[src/rtl/unified_mem_arbiter.sv]
// unified_mem_arbiter: shares one single-port unified instruction/data memory
// between the multicycle CPU and a DMA/debug requester. Each access runs
// IDLE -> ISSUE -> WAIT (MEM_LAT cycles) -> DONE. The CPU has fixed priority,
// but a starvation counter hands one grant to a waiting DMA after
// STARVE_LIMIT consecutive contested CPU grants.
module unified_mem_arbiter #(
  parameter int ADDR_W       = 32,
  parameter int DATA_W       = 32,
  parameter int MEM_LAT      = 2,
  parameter int STARVE_LIMIT = 4
) (
  input  logic              clk,
  input  logic              reset,
  // CPU port
  input  logic              cpu_req,
  input  logic              cpu_we,
  input  logic [ADDR_W-1:0] cpu_addr,
  input  logic [DATA_W-1:0] cpu_wdata,
  output logic [DATA_W-1:0] cpu_rdata,
  output logic              cpu_ack,
  // DMA / debug port
  input  logic              dma_req,
  input  logic              dma_we,
  input  logic [ADDR_W-1:0] dma_addr,
  input  logic [DATA_W-1:0] dma_wdata,
  output logic [DATA_W-1:0] dma_rdata,
  output logic              dma_ack,
  // memory side
  output logic              mem_en,
  output logic              mem_we,
  output logic [ADDR_W-1:0] mem_addr,
  output logic [DATA_W-1:0] mem_wdata,
  input  logic [DATA_W-1:0] mem_rdata,
  output logic [1:0]        owner
);

  typedef enum logic [1:0] {
    IDLE  = 2'd0,
    ISSUE = 2'd1,
    WAIT  = 2'd2,
    DONE  = 2'd3
  } state_t;

  localparam logic [1:0] OWN_NONE = 2'b00;
  localparam logic [1:0] OWN_CPU  = 2'b01;
  localparam logic [1:0] OWN_DMA  = 2'b10;

  // Both limits are at most 15, so 4-bit counters suffice.
  localparam logic [3:0] LAT_INIT   = 4'(MEM_LAT);
  localparam logic [3:0] STARVE_MAX = 4'(STARVE_LIMIT);

  state_t              state_q, state_d;
  logic [3:0]          lat_cnt_q, lat_cnt_d;
  logic [3:0]          starve_cnt_q, starve_cnt_d;
  logic                we_q, we_d;          // latched direction of the transaction
  logic                mem_en_q, mem_en_d;
  logic                mem_we_q, mem_we_d;
  logic [ADDR_W-1:0]   mem_addr_q, mem_addr_d;
  logic [DATA_W-1:0]   mem_wdata_q, mem_wdata_d;
  logic [1:0]          owner_q, owner_d;
  logic                cpu_ack_q, cpu_ack_d;
  logic                dma_ack_q, dma_ack_d;
  logic [DATA_W-1:0]   cpu_rdata_q, cpu_rdata_d;
  logic [DATA_W-1:0]   dma_rdata_q, dma_rdata_d;
  logic                grant_cpu, grant_dma;

  // Next-state, arbitration and registered-output computation.
  always_comb begin
    state_d      = state_q;
    lat_cnt_d    = lat_cnt_q;
    starve_cnt_d = starve_cnt_q;
    we_d         = we_q;
    mem_addr_d   = mem_addr_q;
    mem_wdata_d  = mem_wdata_q;
    owner_d      = owner_q;
    cpu_rdata_d  = cpu_rdata_q;
    dma_rdata_d  = dma_rdata_q;
    // strobes and acks are single-cycle pulses, low unless set below
    mem_en_d     = 1'b0;
    mem_we_d     = 1'b0;
    cpu_ack_d    = 1'b0;
    dma_ack_d    = 1'b0;
    grant_cpu    = 1'b0;
    grant_dma    = 1'b0;

    case (state_q)
      IDLE: begin
        if (cpu_req && dma_req) begin
          // contested: CPU wins until DMA has waited STARVE_LIMIT grants
          if (starve_cnt_q >= STARVE_MAX) begin
            grant_dma    = 1'b1;
            starve_cnt_d = 4'd0;
          end else begin
            grant_cpu    = 1'b1;
            starve_cnt_d = starve_cnt_q + 4'd1;
          end
        end else if (cpu_req) begin
          grant_cpu    = 1'b1;
          starve_cnt_d = 4'd0;
        end else if (dma_req) begin
          grant_dma    = 1'b1;
          starve_cnt_d = 4'd0;
        end

        if (grant_cpu) begin
          we_d        = cpu_we;
          mem_addr_d  = cpu_addr;
          mem_wdata_d = cpu_wdata;
          owner_d     = OWN_CPU;
          mem_en_d    = 1'b1;
          mem_we_d    = cpu_we;
          state_d     = ISSUE;
        end else if (grant_dma) begin
          we_d        = dma_we;
          mem_addr_d  = dma_addr;
          mem_wdata_d = dma_wdata;
          owner_d     = OWN_DMA;
          mem_en_d    = 1'b1;
          mem_we_d    = dma_we;
          state_d     = ISSUE;
        end
      end

      ISSUE: begin
        lat_cnt_d = LAT_INIT;
        state_d   = WAIT;
      end

      WAIT: begin
        if (lat_cnt_q <= 4'd1) begin
          // mem_rdata is valid this cycle; capture it and raise the ack
          // so both appear together in DONE
          lat_cnt_d = 4'd0;
          state_d   = DONE;
          if (owner_q == OWN_CPU) begin
            cpu_ack_d = 1'b1;
            if (!we_q) cpu_rdata_d = mem_rdata;
          end else begin
            dma_ack_d = 1'b1;
            if (!we_q) dma_rdata_d = mem_rdata;
          end
        end else begin
          lat_cnt_d = lat_cnt_q - 4'd1;
        end
      end

      DONE: begin
        owner_d = OWN_NONE;
        state_d = IDLE;
      end

      default: begin
        owner_d = OWN_NONE;
        state_d = IDLE;
      end
    endcase
  end

  // FSM state and all outputs; reset discards any in-flight transaction.
  always_ff @(posedge clk or posedge reset) begin
    if (reset) begin
      state_q      <= IDLE;
      lat_cnt_q    <= 4'd0;
      starve_cnt_q <= 4'd0;
      we_q         <= 1'b0;
      mem_en_q     <= 1'b0;
      mem_we_q     <= 1'b0;
      mem_addr_q   <= '0;
      mem_wdata_q  <= '0;
      owner_q      <= OWN_NONE;
      cpu_ack_q    <= 1'b0;
      dma_ack_q    <= 1'b0;
      cpu_rdata_q  <= '0;
      dma_rdata_q  <= '0;
    end else begin
      state_q      <= state_d;
      lat_cnt_q    <= lat_cnt_d;
      starve_cnt_q <= starve_cnt_d;
      we_q         <= we_d;
      mem_en_q     <= mem_en_d;
      mem_we_q     <= mem_we_d;
      mem_addr_q   <= mem_addr_d;
      mem_wdata_q  <= mem_wdata_d;
      owner_q      <= owner_d;
      cpu_ack_q    <= cpu_ack_d;
      dma_ack_q    <= dma_ack_d;
      cpu_rdata_q  <= cpu_rdata_d;
      dma_rdata_q  <= dma_rdata_d;
    end
  end

  assign mem_en    = mem_en_q;
  assign mem_we    = mem_we_q;
  assign mem_addr  = mem_addr_q;
  assign mem_wdata = mem_wdata_q;
  assign owner     = owner_q;
  assign cpu_ack   = cpu_ack_q;
  assign dma_ack   = dma_ack_q;
  assign cpu_rdata = cpu_rdata_q;
  assign dma_rdata = dma_rdata_q;

endmodule

[config.mk]
export PLATFORM = ihp-sg13g2
export DESIGN_NAME = unified_mem_arbiter
export DESIGN_NICKNAME = d
export VERILOG_FILES = /design/src/rtl/unified_mem_arbiter.sv
export SDC_FILE = /design/constraint.sdc
export NUM_CORES = 1
export LEC_CHECK = 0
export ABC_CLOCK_PERIOD_IN_PS = 4700
export BUFFER_PORTS_ARGS = -buffer_cell sg13g2_buf_2
export CAP_MARGIN = 15
export CORE_UTILIZATION = 48
export DETAILED_ROUTE_END_ITERATION = 12
export PLACE_DENSITY = 0.85
export SKIP_CTS_REPAIR_TIMING = 1
export SYNTH_ARGS = -nofsm -noshare
export SYNTH_HDL_FRONTEND = slang
export SYNTH_SLANG_ARGS = --single-unit
[constraint.sdc]
create_clock -name clk -period 4.7 [get_ports clk]
set_input_delay 0.94 -clock clk [delete_from_list [all_inputs] [get_ports clk]]
set_output_delay 0.94 -clock clk [all_outputs]
set_load 0.02 [all_outputs]
Word-level counts from Yosys, hierarchy flattened --
Cells that the tools add are included.
Operators by class: add/sub/neg operators 2, multiply operators 0, div/mod/pow operators 0, magnitude comparators 2, equality and inequality tests 6, shift operators 0, muxes and demuxes 40, bitwise gates (word level) 2, reductions and logical operators 12
Operators with widths (number):
- two-way mux 32 bit | 4
- two-way mux 1 bit | 23
- two-way mux 4 bit | 5
- two-way mux 2 bit | 5
- case mux 2 bit (4 select lines) | 1
- case mux 4 bit (2 select lines) | 1
- AND reduction 2 bit | 4
- AND reduction 4 bit | 2
- nonzero test 2 bit | 3
- adder 4 x 1 -> 4 bit (second input constant) | 1
- equality test 2 x 1 -> 1 bit (second input constant) | 2
- equality test 2 bit (second input constant) | 2
- >= comparator 4 x 3 -> 1 bit (second input constant) | 1
- less-or-equal comparator 4 x 1 -> 1 bit (second input constant) | 1
- case mux 2 bit (2 select lines) | 1
- subtractor 4 x 1 -> 4 bit (second input constant) | 1
- != test 3 bit (second input constant) | 1
- nonzero test 3 bit | 1
- logical NOT 2 bit | 1
- != test 2 bit (second input constant) | 1
- inverter 1 bit | 2
- logical AND 1 bit | 1
Storage, ports and cells: bits in registers 145, bits in latches 0, RAM bits 0, memory bits (read-only) 0, input port bits 166, output and inout port bits 134, word-level logic and storage cells 77, memories 0

Logic depth before layout (Yosys ltp) --
Gate-level depths: netlist of the first run.
word-level depth 7, gate-level depth with buffers 9, depth with buffers taken out 5

Least setup slack after synthesis of the first run --
OpenSTA, ideal clock, no wires.
path type in2reg, from in cpu_req, to reg mem_addr_q[0], in the netlist mem_addr[0], library setup time 0.118 ns, data arrival time 1.599 ns, data required time 4.582 ns, slack 2.983 ns, stages on the path 9, buffers on the path 4, cell sequence buf_2 -> nor2_1 -> nand2b_1 -> buf_2 -> inv_1 -> buf_4 -> buf_2 -> nand3_1 -> nand2_1
Between the ends: cells in the longest elaborated chain, start to end 5, elaborated cells on any way between the ends 10, those cells by class mux: 7; reduce/logical: 3
RTL lines:
- from (decl) | line 15 | input logic cpu_req,
- two-way mux 1 bit / logical AND 1 bit (equally long branches) | line 97, 88
- two-way mux 1 bit | line 88 | if (cpu_req && dma_req) begin
- two-way mux 1 bit | line 86 | case (state_q)
- nonzero test 2 bit (no source line)
- AND reduction 2 bit (no source line)
- to (signal assigned) | line 182 | mem_addr_q <= mem_addr_d;
- to (decl) | line 58 | logic [ADDR_W-1:0] mem_addr_q, mem_addr_d;
Several ways; a longest one is shown, not always the timed one. The select of a mux whose other input is x is not followed. A chain may end at the register's enable or synchronous reset.

Final worst setup path of the first run --
from in dma_req, to reg mem_addr_q[19], in the netlist mem_addr[19]
Between the ends: cells in the longest elaborated chain, start to end 6, elaborated cells on any way between the ends 10, those cells by class mux: 7; reduce/logical: 3
RTL lines:
- from (decl) | line 22 | input logic dma_req,
- two-way mux 1 bit | line 100 | end else if (dma_req) begin
- two-way mux 1 bit | line 97 | end else if (cpu_req) begin
- two-way mux 1 bit | line 88
- two-way mux 1 bit | line 86
- nonzero test 2 bit (no source line)
- AND reduction 2 bit (no source line)
Several ways; a longest one is shown, not always the timed one. The select of a mux whose other input is x is not followed.

==> impl_metrics.tcl, run 1 <==
set metrics [dict create \
    setup-tns-final_ps 0 \
    fin_crit_ps 2030 \
    wl_per_cell_microns 29.5 \
    grt_overflow_total 0 \
    p_clk_frac 0.252 \
    syn_area_sq_mm 0.0112 \
    cts-buffers-inserted 49 \
    final_nets 1089 \
    tapCellCount 0 \
    die_area_sq_mm 0.0352 \
    core_area_sq_mm 0.0230 \
    slew_violations 0 \
    min_path_cells 2 \
    wl_metal3_microns 13400 \
    yosys.area_share.simple 0.110 \
    crit_path_end_kind "register" \
    crit_path_max_incr_delay_ps 200 \
    drt-metal2-wl_microns 13600 \
    clkTransAtPathRegs_ps 20 \
    rrSetupSlack_ps 2990 \
    num_antenna_cells 0 \
    synthCells 540 \
    p_leak_nw 613 \
    hold_class "reg2reg" \
    r2r_end "cpu_rdata[2]$_DFFE_PP0P_" \
    stdcell_area_sq_mm 0.0156 \
    slew-limit-headroom 0.899 \
    hold_viol_final 0 \
    p_seq_frac 0.469 \
    remaining_drc_errors 0 \
    antenna_found_initial 0 \
    vias 5419 \
    clockRootBuffer "buf_8" \
    fmax_mhz 493 \
    crit_chain "buf_2 -> nor2_1 -> nand2b_1 -> buf_1 -> buf_1 -> buf_1 -> buf_1 -> buf_1 -> a22oi_1 -> nand2_1" \
    synth_cell_types 25 \
    grt_pass1_wl_microns 41900 \
    place_area_sq_mm 0.0140 \
    drt-total-wl_microns 27600 \
    drv_cap 0 \
    grt_pass1_vias 5851 \
    worst_r2r_path_depth 7 \
    htree_num_levels 5 \
    num_io_pins 300 \
    synth_compound_area_frac 0.0992 \
    ys.warnings.count 1 \
    drv_fanout 1 \
    multiInputGateArea_sq_mm 0.00351 \
    critPathMaxFanout 8 \
    drt_pass1_iterations 5 \
    path_class "in2reg" \
    combinationalPowerShare 0.278 \
    synth.yosys.seq_area_share 0.631 \
    arrival_ps 2270 \
    layout-drive-gt1-share 0.375 \
    clock_path_buffers 3 \
    row_count 40 \
    cts_tree "done" \
    place.gp.congestion 0.643 \
    final_cell_mix "299 x buf_2, 144 x dfrbpq_1, 74 x nand2_1, 72 x buf_1, 66 x a22oi_1" \
    track_usage 0.104 \
    muxShareOfSynthArea 0.104 \
    synthXorXnorAreaFrac 0.00130 \
    final_antenna_net_count 0 \
    finalCritPeriodShare 0.432 \
    seq_area_sq_mm 0.00705 \
    crit_path_start "dma_req" \
    place_hpwl_microns 22000 \
    ys_ff_latch 144 \
    synth_top_flop_cell "dfrbpq_1" \
    path_common_cell "buf_1" \
    viasPerCell 5.78 \
    finalSetupViolCount 0 \
    p_per_area_mw_per_mm2 368 \
    hp-start "starve_cnt_q[0]$_DFFE_PP0P_" \
    grt_max_degree 17 \
    drtIter0Drc 317 \
    swShare 0.269 \
    cts_sinks 144 \
    required_ps 4950 \
    startpoint_type "input port" \
    rsz0062_at_grt "no" \
    die_h_microns 188 \
    insertion_delay_ps 370 \
    final_common_cell "buf_2" \
    die_width_microns 188 \
    start_util 0.486 \
    r2r-start "state_q[1]$_DFFE_PP0P_" \
    areaGrowthSynthToFinish_pct 39.3 \
    p_sw_mw 1.54 \
    max-vdd-ir-drop_uv 5340 \
    critPathSlowestCell "buf_1" \
    outcome "finished with violations" \
    tightestPinTransition_ps 254 \
    synth_fp_nets 706 \
    io_buffer_count 299 \
    n_fill_cell 997 \
    skew_ps 6.15 \
    failed_checks "max-fanout violations" \
    synth_comb_area_leader "simple AND/OR/NAND/NOR gates" \
    intPower_mw 4.20 \
    syn_area_per_cell_sq_um 20.7 \
    dr_wl_metal4_microns 645 \
    min_to "starve_cnt_q[2]$_DFFE_PP0P_" \
]
[cells in the mapped netlist (2+ instances only)]
cell type	n	area share
a21oi_1	36	0.029
a22oi_1	66	0.064
and3_1	2	0.0023
buf_1	19	0.012
buf_2	12	0.0097
buf_8	7	0.015
dfrbpq_1	144	0.63
inv_1	35	0.017
mux2_1	64	0.10
nand2_1	74	0.048
nand2_2	2	0.0019
nand2b_1	6	0.0049
nand3_1	43	0.035
nand3b_1	2	0.0023
nor2_1	10	0.0065
nor3_1	3	0.0024
o21ai_1	6	0.0049
or2_1	2	0.0016
[kinds of logic (layout without fill, tap and decap cells)]
logic type,Yosys count,count (layout)
simple gates,148,148
compound gates,109,109
xor+xnor,1,1
buf+inv,74,471
flops,144,144
mux,64,64
[power by group through the flow]
stage	combinational, mW	sequential [mW]	clock [mW]
2_1_floorplan	0.663	2.98	0
3_3_place_gp	1.56	2.69	0
3_5_place_dp	1.59	2.70	0
4_1_cts	1.60	2.70	1.46
5_1_grt	1.72	2.74	1.52
6_report	1.60	2.69	1.45
[stage by stage]
step	worst slack [ps]	power (mW)	utilization	hold WS (ps)	instances
floorplan	1100	3.64	-	267	540
global placement	2380	4.25	0.608	282	872
detailed placement	2340	4.29	0.608	282	872
CTS	2700	5.77	0.677	289	937
global route	2570	5.98	0.677	307	937
finish	2670	5.74	0.677	295	937
[sequential cells by signal (all words and copies together) (netlist names)]
signal	flops
we_q	1
mem_we	1
cpu_ack	1
owner	2
dma_ack	1
mem_addr	32
lat_cnt_q	4
starve_cnt_q	3
mem_wdata	32
dma_rdata	32
state_q	2
mem_en	1
cpu_rdata	32
[worst max-delay path: cells and delay by family]
kind / cells / cell delay [ps]
buf+inv: 6 / 1000
simple gates: 3 / 200
compound gates: 1 / 120
[area by class of cell]
class | instances | area share
clock inverter | 16 | 0.00559
multi-input combinational | 322 | 0.225
sequential | 144 | 0.453
timing repair buffer | 371 | 0.208
clock buffer | 49 | 0.0965
inverter | 35 | 0.0122
[layer usage]
layer   global-route usage  share of wire
Metal5                   0         0.0011
Metal4             0.00113          0.023
Metal3               0.180           0.48
Metal2               0.241           0.49
[worst max path at each step]
stage                                      to  cells past startpoint
floorplan                   cpu_ack$_DFF_PP0_                      1
global placement     mem_addr[22]$_DFFE_PP0P_                     10
detailed placement  mem_wdata[30]$_DFFE_PP0P_                     10
CTS                  mem_addr[19]$_DFFE_PP0P_                     10
global route         mem_addr[18]$_DFFE_PP0P_                     10
finish               mem_addr[19]$_DFFE_PP0P_                     10
(Power assumes the default switching activity.)
==> inputs of run 2 (changes only) <==
Settings changed: ABC_CLOCK_PERIOD_IN_PS 4700 to 1750, CORE_UTILIZATION 48 to 44, PLACE_DENSITY 0.85 to 0.82.
Clock period 4.7 ns to 1.75 ns, I/O delays scaled along.
==> impl_metrics.tcl, run 2 (synthesis gave the netlist of run 1 again) <==
set metrics [dict create \
    combinationalPowerShare 0.281 \
    die_width_microns 194 \
    die_h_microns 194 \
    cts_tree "done" \
    max-vdd-ir-drop_uv 13100 \
    r2r_end "dma_rdata[26]$_DFFE_PP0P_" \
    wl_metal3_microns 13800 \
    clock_path_buffers 3 \
    outcome "finished with violations" \
    top_layer "Metal4" \
    hp-start "dma_wdata[28]" \
    wl_per_cell_microns 30.0 \
    slew-limit-headroom 0.902 \
    r2r-start "state_q[1]$_DFFE_PP0P_" \
    rrSetupSlack_ps 400 \
    intPower_mw 11.3 \
    skew_ps 3.72 \
    crit_path_max_incr_delay_ps 250 \
    cpLargestDelayFamily "simple AND/OR/NAND/NOR gates" \
    tapCellCount 0 \
    min_to "mem_wdata[28]$_DFFE_PP0P_" \
    fin_crit_ps 1350 \
    critPathMaxFanout 8 \
    final_cell_mix "305 x buf_2, 144 x dfrbpq_1, 75 x buf_1, 74 x nand2_1, 66 x a22oi_1" \
    grt_max_degree 17 \
    grt_pass1_vias 5934 \
    place_hpwl_microns 22600 \
    io_buffer_count 299 \
    min_path_cells 3 \
    setup-tns-final_ps 0 \
    htree_num_levels 5 \
    track_usage 0.0991 \
    start_util 0.454 \
    failed_checks "max-fanout violations" \
    drv_fanout 1 \
    path_class "reg2reg" \
    insertion_delay_ps 360 \
    finalWorstSetupSlack_ps 403 \
    vias 5470 \
    hold_class "in2reg" \
    drv_cap 0 \
    worst_r2r_path_depth 5 \
    final_cells 948 \
    grt_overflow_total 0 \
    final_common_cell "buf_2" \
    dp.cells 883 \
    finalSetupViolCount 0 \
    slew_violations 0 \
    stdcell_area_sq_mm 0.0157 \
    grt_pass1_wl_microns 43000 \
    antenna_found_initial 0 \
    finalCritPeriodShare 0.770 \
    drt_pass1_iterations 4 \
    worst-path-buf-inv 1 \
    cts_sinks 144 \
    drt-total-wl_microns 28400 \
    drtIter0Drc 238 \
    hold_viol_final 0 \
    drt-metal2-wl_microns 14200 \
    clkTransAtPathRegs_ps 30 \
    crit_path_end_kind "register" \
    required_ps 1990 \
    p_per_area_mw_per_mm2 986 \
    remaining_drc_errors 0 \
    final_antenna_net_count 0 \
    viasPerCell 5.77 \
    rsz0062_at_grt "no" \
    layout-drive-gt1-share 0.380 \
    final_nets 1100 \
    cts-buffers-inserted 49 \
    tightestPinTransition_ps 247 \
    clockRootBuffer "buf_8" \
    pre_cts_ws_ps 299 \
    p_seq_frac 0.468 \
    num_io_pins 300 \
    arrival_ps 1580 \
    startpoint_type "register" \
    fmax_mhz 742 \
    critPathSlowestCell "dfrbpq_1" \
    place_area_sq_mm 0.0141 \
    dr_wl_metal4_microns 376 \
    row_count 41 \
    p_clk_frac 0.251 \
    swShare 0.269 \
    crit_chain "nand2b_1 -> nor4_2 -> nand2_2 -> buf_1 -> mux2_1" \
    p_sw_mw 4.17 \
    areaGrowthSynthToFinish_pct 40.5 \
    p_leak_nw 701 \
    num_antenna_cells 0 \
    place.gp.congestion 0.617 \
    die_area_sq_mm 0.0378 \
    core_area_sq_mm 0.0246 \
]
[run 2: changes by cell type in the layout (fill, tap and decap cells not counted), sizes merged]
cell	before	now
buf	420	431
[run 2: area by class of cell]
type	count	area [sq um]
Timing Repair Buffer	382	3360
Clock buffer	49	1500
Inverter	35	196
Fill cell	1144	8910
Sequential cell	144	7050
Clock inverter	16	87.1
Multi-Input combinational cell	322	3510
[run 2: how the worst max path moves through the flow]
stage	startpoint	to	slack (ps)	cells past startpoint
2_1_floorplan	reset	cpu_ack$_DFF_PP0_	560	1
3_3_place_gp	cpu_req	mem_addr[18]$_DFFE_PP0P_	380	8
3_5_place_dp	cpu_req	mem_addr[19]$_DFFE_PP0P_	300	8
4_1_cts	state_q[1]$_DFFE_PP0P_	dma_rdata[26]$_DFFE_PP0P_	400	5
5_1_grt	state_q[1]$_DFFE_PP0P_	dma_rdata[16]$_DFFE_PP0P_	310	5
6_report	state_q[1]$_DFFE_PP0P_	dma_rdata[26]$_DFFE_PP0P_	400	5
[run 2: layer usage]
metal | vias to the layer above | global-route usage
Metal1 | 2807 | -
Metal2 | 2563 | 0.233
Metal3 | 100 | 0.170
Metal4 | 0 | 0
Metal5 | - | 0
[run 2: worst min-delay path, delay by kind of cell]
kind	cells	cell delay (ps)
AND/OR/NAND/NOR	2	70
buffers and inverters	1	60
[run 2: power groups by stage]
stage                     registers (mW)  clock network (mW)  logic, mW
after floorplan                     7.96                   0       1.78
after global placement              7.24                   0       4.24
after detailed placement            7.26                   0       4.36
after CTS                           7.26                3.93       4.38
after global routing                7.38                4.10       4.69
final                               7.25                3.88       4.36
[run 2: through the flow]
| stage | total power, mW | utilization | hold slack, ps |
|---|---|---|---|
| 2_1_floorplan | 9.74 | - | 267 |
| 4_1_cts | 15.6 | 0.638 | 129 |
| 3_3_place_gp | 11.5 | 0.574 | 274 |
| 6_report | 15.5 | 0.638 | 151 |
| 5_1_grt | 16.2 | 0.638 | 129 |
| 3_5_place_dp | 11.6 | 0.574 | 284 |
